<file path="src/rtl/computational_unit_pw.sv">
// Datapath with a register file, a data_bus source mux, an ALU and a sequential shift-add multiplier.
// Defining CU_SAT_ARITH_EN makes add/sub saturate; r_carry still reports the unsaturated carry or borrow.
module computational_unit_pw #(
  parameter int DATA_W = 4,
  parameter int CNT_W  = 3
) (
  input  logic              clk,
  input  logic              sync_reset,
  input  logic              i_sel,
  input  logic              x_sel,
  input  logic              y_sel,
  input  logic [3:0]        source_sel,
  input  logic [3:0]        ir_nibble,
  input  logic [DATA_W-1:0] i_pins,
  input  logic [DATA_W-1:0] dm,
  input  logic [8:0]        reg_en,
  output logic [DATA_W-1:0] data_bus,
  output logic [DATA_W-1:0] x0,
  output logic [DATA_W-1:0] x1,
  output logic [DATA_W-1:0] y0,
  output logic [DATA_W-1:0] y1,
  output logic [DATA_W-1:0] m,
  output logic [DATA_W-1:0] i,
  output logic [DATA_W-1:0] o_reg,
  output logic [DATA_W-1:0] r,
  output logic              r_eq_0,
  output logic              r_neg,
  output logic              r_carry,
  output logic              mul_busy
);

  localparam int PW = 2 * DATA_W;

  typedef enum logic {S_IDLE, S_MUL} state_e;
  typedef enum logic [2:0] {
    F_NEG, F_SUB, F_ADD, F_MULHI, F_MULLO, F_XOR, F_AND, F_NOT
  } alu_fn_e;

  state_e              state_q, state_d;
  logic [DATA_W-1:0]   x0_q, x1_q, y0_q, y1_q, m_q, i_q, o_reg_q, r_q;
  logic                r_eq_0_q, r_neg_q, r_carry_q;
  logic [CNT_W-1:0]    cnt_q;
  logic [PW-1:0]       mcand_q, acc_q;
  logic [DATA_W-1:0]   mplier_q;
  logic                hi_sel_q;

  logic [DATA_W-1:0]   pm_data, x_op, y_op, alu_r, mul_res;
  logic [DATA_W:0]     sum, diff;
  logic [PW-1:0]       step_acc;
  logic                op_fire, alu_wr, alu_c, mul_start, mul_done;
  alu_fn_e             func;
  logic                unused_reg_en7;

  assign unused_reg_en7 = reg_en[7];
  assign pm_data = DATA_W'(ir_nibble);
  assign x_op    = x_sel ? x1_q : x0_q;
  assign y_op    = y_sel ? y1_q : y0_q;
  assign sum     = {1'b0, x_op} + {1'b0, y_op};
  assign diff    = {1'b0, x_op} - {1'b0, y_op};
  assign func    = alu_fn_e'(ir_nibble[2:0]);
  // reg_en[4] is only honoured when no multiply is in flight.
  assign op_fire = reg_en[4] && (state_q == S_IDLE);

  always_comb begin
    unique case (source_sel)
      4'd0:    data_bus = x0_q;
      4'd1:    data_bus = x1_q;
      4'd2:    data_bus = y0_q;
      4'd3:    data_bus = y1_q;
      4'd4:    data_bus = r_q;
      4'd5:    data_bus = m_q;
      4'd6:    data_bus = i_q;
      4'd7:    data_bus = dm;
      4'd8:    data_bus = pm_data;
      4'd9:    data_bus = i_pins;
      default: data_bus = '0;
    endcase
  end

  // NOTE: every always_comb output gets a default first so no latch is inferred.
  always_comb begin
    alu_r     = '0;
    alu_c     = 1'b0;
    alu_wr    = 1'b0;
    mul_start = 1'b0;
    if (op_fire) begin
      unique case (func)
        F_NEG: if (!ir_nibble[3]) begin
          alu_wr = 1'b1;
          alu_r  = -x_op;
          alu_c  = |x_op;
        end
        F_SUB: begin
          alu_wr = 1'b1;
          alu_c  = diff[DATA_W];
`ifdef CU_SAT_ARITH_EN
          alu_r  = diff[DATA_W] ? '0 : diff[DATA_W-1:0];
`else
          alu_r  = diff[DATA_W-1:0];
`endif
        end
        F_ADD: begin
          alu_wr = 1'b1;
          alu_c  = sum[DATA_W];
`ifdef CU_SAT_ARITH_EN
          alu_r  = sum[DATA_W] ? '1 : sum[DATA_W-1:0];
`else
          alu_r  = sum[DATA_W-1:0];
`endif
        end
        F_MULHI, F_MULLO: mul_start = 1'b1;
        F_XOR: begin alu_wr = 1'b1; alu_r = x_op ^ y_op; end
        F_AND: begin alu_wr = 1'b1; alu_r = x_op & y_op; end
        F_NOT: if (!ir_nibble[3]) begin
          alu_wr = 1'b1;
          alu_r  = ~x_op;
        end
        default: ;
      endcase
    end
  end

  // The last step's partial sum is folded in combinationally so r lands on the DATA_W-th edge.
  assign step_acc = acc_q + (mplier_q[0] ? mcand_q : '0);
  assign mul_res  = hi_sel_q ? step_acc[PW-1:DATA_W] : step_acc[DATA_W-1:0];
  assign mul_done = (state_q == S_MUL) && (cnt_q == CNT_W'(1));

  // FSM: state register
  always_ff @(posedge clk) begin
    if (sync_reset) state_q <= S_IDLE;
    else            state_q <= state_d;
  end

  // FSM: next state
  always_comb begin
    state_d = state_q;
    unique case (state_q)
      S_IDLE: if (mul_start) state_d = S_MUL;
      S_MUL:  if (mul_done)  state_d = S_IDLE;
      default: state_d = S_IDLE;
    endcase
  end

  // FSM: outputs
  always_comb begin
    mul_busy = (state_q == S_MUL);
  end

  // NOTE: sequential state is updated with non-blocking assignments only.
  always_ff @(posedge clk) begin
    if (sync_reset) begin
      x0_q      <= '0;
      x1_q      <= '0;
      y0_q      <= '0;
      y1_q      <= '0;
      m_q       <= '0;
      i_q       <= '0;
      o_reg_q   <= '0;
      r_q       <= '0;
      r_eq_0_q  <= 1'b1;
      r_neg_q   <= 1'b0;
      r_carry_q <= 1'b0;
      cnt_q     <= '0;
      mcand_q   <= '0;
      acc_q     <= '0;
      mplier_q  <= '0;
      hi_sel_q  <= 1'b0;
    end else begin
      if (reg_en[0]) x0_q    <= data_bus;
      if (reg_en[1]) x1_q    <= data_bus;
      if (reg_en[2]) y0_q    <= data_bus;
      if (reg_en[3]) y1_q    <= data_bus;
      if (reg_en[5]) m_q     <= data_bus;
      if (reg_en[6]) i_q     <= i_sel ? i_q + m_q : data_bus;
      if (reg_en[8]) o_reg_q <= data_bus;

      if (mul_start) begin
        mcand_q  <= {{DATA_W{1'b0}}, x_op};
        mplier_q <= y_op;
        acc_q    <= '0;
        cnt_q    <= CNT_W'(DATA_W);
        hi_sel_q <= (func == F_MULHI);
      end else if (state_q == S_MUL) begin
        acc_q    <= step_acc;
        mcand_q  <= mcand_q << 1;
        mplier_q <= mplier_q >> 1;
        cnt_q    <= cnt_q - CNT_W'(1);
        if (mul_done) begin
          r_q       <= mul_res;
          r_eq_0_q  <= (mul_res == '0);
          r_neg_q   <= mul_res[DATA_W-1];
          r_carry_q <= 1'b0;
        end
      end else if (alu_wr) begin
        r_q       <= alu_r;
        r_eq_0_q  <= (alu_r == '0);
        r_neg_q   <= alu_r[DATA_W-1];
        r_carry_q <= alu_c;
      end
    end
  end

  assign x0      = x0_q;
  assign x1      = x1_q;
  assign y0      = y0_q;
  assign y1      = y1_q;
  assign m       = m_q;
  assign i       = i_q;
  assign o_reg   = o_reg_q;
  assign r       = r_q;
  assign r_eq_0  = r_eq_0_q;
  assign r_neg   = r_neg_q;
  assign r_carry = r_carry_q;

endmodule
</file>
<file path="config.mk">
export PLATFORM = asap7
export DESIGN_NAME = computational_unit_pw
export DESIGN_NICKNAME = d
export VERILOG_FILES = /design/src/rtl/computational_unit_pw.sv
export SDC_FILE = /design/constraint.sdc
export NUM_CORES = 1
export LEC_CHECK = 0
export BUFFER_PORTS_ARGS = -buffer_cell BUFx2_ASAP7_75t_R
export CAP_MARGIN = 30
export CORE_MARGIN = 1
export CORE_UTILIZATION = 50
export CORNER = WC
export DETAILED_ROUTE_END_ITERATION = 10
export GPL_ROUTABILITY_DRIVEN = 0
export GPL_TIMING_DRIVEN = 0
export PLACE_DENSITY = 0.82
export SYNTH_ARGS = -nofsm -noshare
export SYNTH_HDL_FRONTEND = slang
export SYNTH_SLANG_ARGS = --single-unit
</file>
<file path="constraint.sdc">
# times in ps, capacitances in fF
create_clock -name clk -period 710 [get_ports clk]
set_input_delay 106.5 -clock clk [delete_from_list [all_inputs] [get_ports clk]]
set_output_delay 106.5 -clock clk [all_outputs]
set_load 0.5 [all_outputs]
</file>
==> flow_summary.ini <==
[min_path]
hold_class = in2reg

[floorplanning]
die_area_um2 = 181
ios = 70
die_h_um = 13.4
rows = 42
start_util = 0.506
die_w_um = 13.4
core_area_um2 = 129

[critical_path]
cp.required_ps = 801
cpMaxStageDelayCell = DFFHQNx1
crit_chain = AND2x2 > AO21x1 > OR2x2 > BUFx2 > MAJx2 > MAJx2 > FAx1 > AO221x1 > OA21x2 > OR3x1 > OA211x2 > BUFx6f
startpoint_type = register
critPathKind = reg2reg
cpPeakStageDelay_ps = 98
cp_top_family = compound AO/OA/AOI/OAI gates
worstPathMaxFanout = 7
worstPathArrival_ps = 756
crit_path_frequent_cell = MAJx2
end_kind = register
cp_num_buf_inv = 2

[drt]
drt_iter0_drc = 120
wl_um = 1420
drt-vias-per-instance = 7.10
dr.pass1.iters = 4
vias = 5173
wl_per_cell_um = 1.95
drcViolationCount = 0
ant_nets = 0

[cts]
cts.clk_slew.worst_paths_ps = 34
cts_hold_buf = 0
clock_tree.buffer_depth = 2
clk_latency_ps = 92
clockRootBuffer = BUFx4
cts_setup_buffers = 0
cts_inserted_buffers = 9
cts_tree = done
h-tree-depth = 3
numClockSinks = 59
cts_resized = 0

[sta]
rsz0062_at_grt = false
worst_slew_pin_slew_ps = 208
fin_crit_ps = 665
drv_slew = 0
worst_slack_ps = 44.9
hold_viol_final = 0
setup_viol = 0
timing.slew.headroom = 0.352
fmax_mhz = 1500
clock_skew_ps = 7.09
setup_tns_ps = 0
post-route-period-util = 0.937

[global_routing]
grt_max_degree = 11
grt_pass1_wl_um = 2270
grt.total_usage = 0.0995
grt_pass1_vias = 4857
globalRouteOverflowTotal = 0

[power_and_ir_drop]
p_leak_nw = 948
finalPower_mw = 0.215
p_per_area_mw_per_mm2 = 2880
ir_worst_vdd_v = 0.00110

[finish]
fin_cells = 729
drive_above_1_share = 0.459
regArea_um2 = 17.2
syn_to_final_growth_pct = 14.0
fillers = 679
diodes = 0
nets = 675
multi_input_area_um2 = 40.0
fin_area_um2 = 74.6
reg_top3 = acc_q (8), mcand_q (8)

[run_status]
status = completed

[place]
dpl.hpwl_um = 1130
place_worst_setup_slack_ps = 10.3
io_buffers = 65
place_inst = 713
postPlaceCellArea_um2 = 72.6

[yosys]
syn_area_per_cell_um2 = 0.116
synth_area_leader_cell = DFFHQNx1
ys_seq_elements = 59
ys_top_cells_by_area = DFFHQNx1 (26%), OA211x2 (7.1%), BUFx2 (6.1%)
ys_warn_count = 1
netlist_area_um2 = 65.4
synth_top_area_share = 0.263
yosysUniqueCellTypes = 40
syn_inst = 564
ys_seq_area_frac = 0.263
synth_nets = 599

[job]
drv_cap = 0
[path summary, 6_finish.rpt]
| check | slack, ps | endpoint | cells after the start | startpoint |
|---|---|---|---|---|
| setup / recovery | 45 | r[3]$_SDFFE_PP0P_ | 12 | x1[0]$_SDFFE_PP0P_ |
| hold / removal | 49 | r[0]$_SDFFE_PP0P_ | 2 | sync_reset |
| hold reg to reg | 88 | r[0]$_SDFFE_PP0P_ | 1 | r[0]$_SDFFE_PP0P_ |
| setup reg to reg | 45 | r[3]$_SDFFE_PP0P_ | 12 | x1[0]$_SDFFE_PP0P_ |
[power by group]
part | switching (mW) | leakage, nW | internal [mW]
Clock | 0.0289 | 34.9 | 0.0381
Sequential | 0.00459 | 159 | 0.0834
Combinational | 0.0288 | 755 | 0.0302
Total | 0.0623 | 948 | 0.152
[cell usage after synthesis]
library cell	instances
OR4x1	3
AO221x2	1
OAI22x1	9
FAx1	5
NOR3x1	3
AO22x1	2
AND5x1	1
AO221x1	6
NOR2x1	23
BUFx6f	2
INVx3	1
XNOR2x1	4
AO32x1	6
AOI22x1	1
BUFx4f	1
AOI211x1	8
BUFx3	5
MAJx2	6
OAI21x1	7
AND2x2	27
DFFHQNx1	59
OR5x1	2
OA31x2	1
OA21x2	37
OA211x2	40
OA22x2	3
OR3x1	30
AND3x1	20
BUFx2	55
INVx2	1
NAND2x1	44
AO21x1	25
XOR2x2	4
AO211x2	1
AND4x1	6
NAND3x1	2
INVx1	73
OR2x2	13
AOI21x1	10
XNOR2x2	17
[logic make-up (layout without fill, tap and decap cells)]
family,after synthesis,after routing,share of synthesized area
XOR/XNOR,25,25,0.0622
flip-flops,59,59,0.263
adder cells (fa/ha/maj),11,11,0.0276
AND/OR/NAND/NOR,174,174,0.242
buffers and inverters,138,219,0.125
AO/OA/AOI/OAI,157,157,0.281
[final cells by class]
cell class | count | share of cell area
Multi-Input combinational cell | 367 | 0.537
Sequential cell | 59 | 0.231
Timing Repair Buffer | 65 | 0.0636
Inverter | 75 | 0.0446
Clock buffer | 14 | 0.0242
Clock inverter | 2 | 0.00196
Buffer | 63 | 0.0651
Tap cell | 84 | 0.0329
[routing by layer]
layer	global-route usage	wire length, um
M2	0.203	487
M3	0.210	721
M4	0.0342	163
M5	0.0355	48
M6	0	0
M7	0	0
[stage by stage]
stage	utilization	hold WS, ps
2_1_floorplan	-	82.5
3_3_place_gp	0.562	85.9
3_5_place_dp	0.562	86.9
4_1_cts	0.577	47.6
5_1_grt	0.577	44.8
6_report	0.577	49.1
[layout by cell type (no fill, tap or decap), types with 13 or more instances in the layout]
cell      netlist  final
AND2x2         27     27
DFFHQNx1       59     59
AO21x1         25     25
INVx1          73     73
BUFx2          55    121
XNOR2x2        17     17
OA211x2        40     40
NAND2x1        44     44
NOR2x1         23     23
AND3x1         20     20
OR3x1          30     30
OR2x2          13     13
OA21x2         37     37
[worst reg2reg max path: stages (launching register included)]
cell and delay, ps:
DFFHQNx1 98, AND2x2 48, AO21x1 60, OR2x2 47, BUFx2 38, MAJx2 46, MAJx2 46, FAx1 54
AO221x1 60, OA21x2 43, OR3x1 44, OA211x2 56, BUFx6f 27
Note: power is estimated with default switching activity, not from simulation.
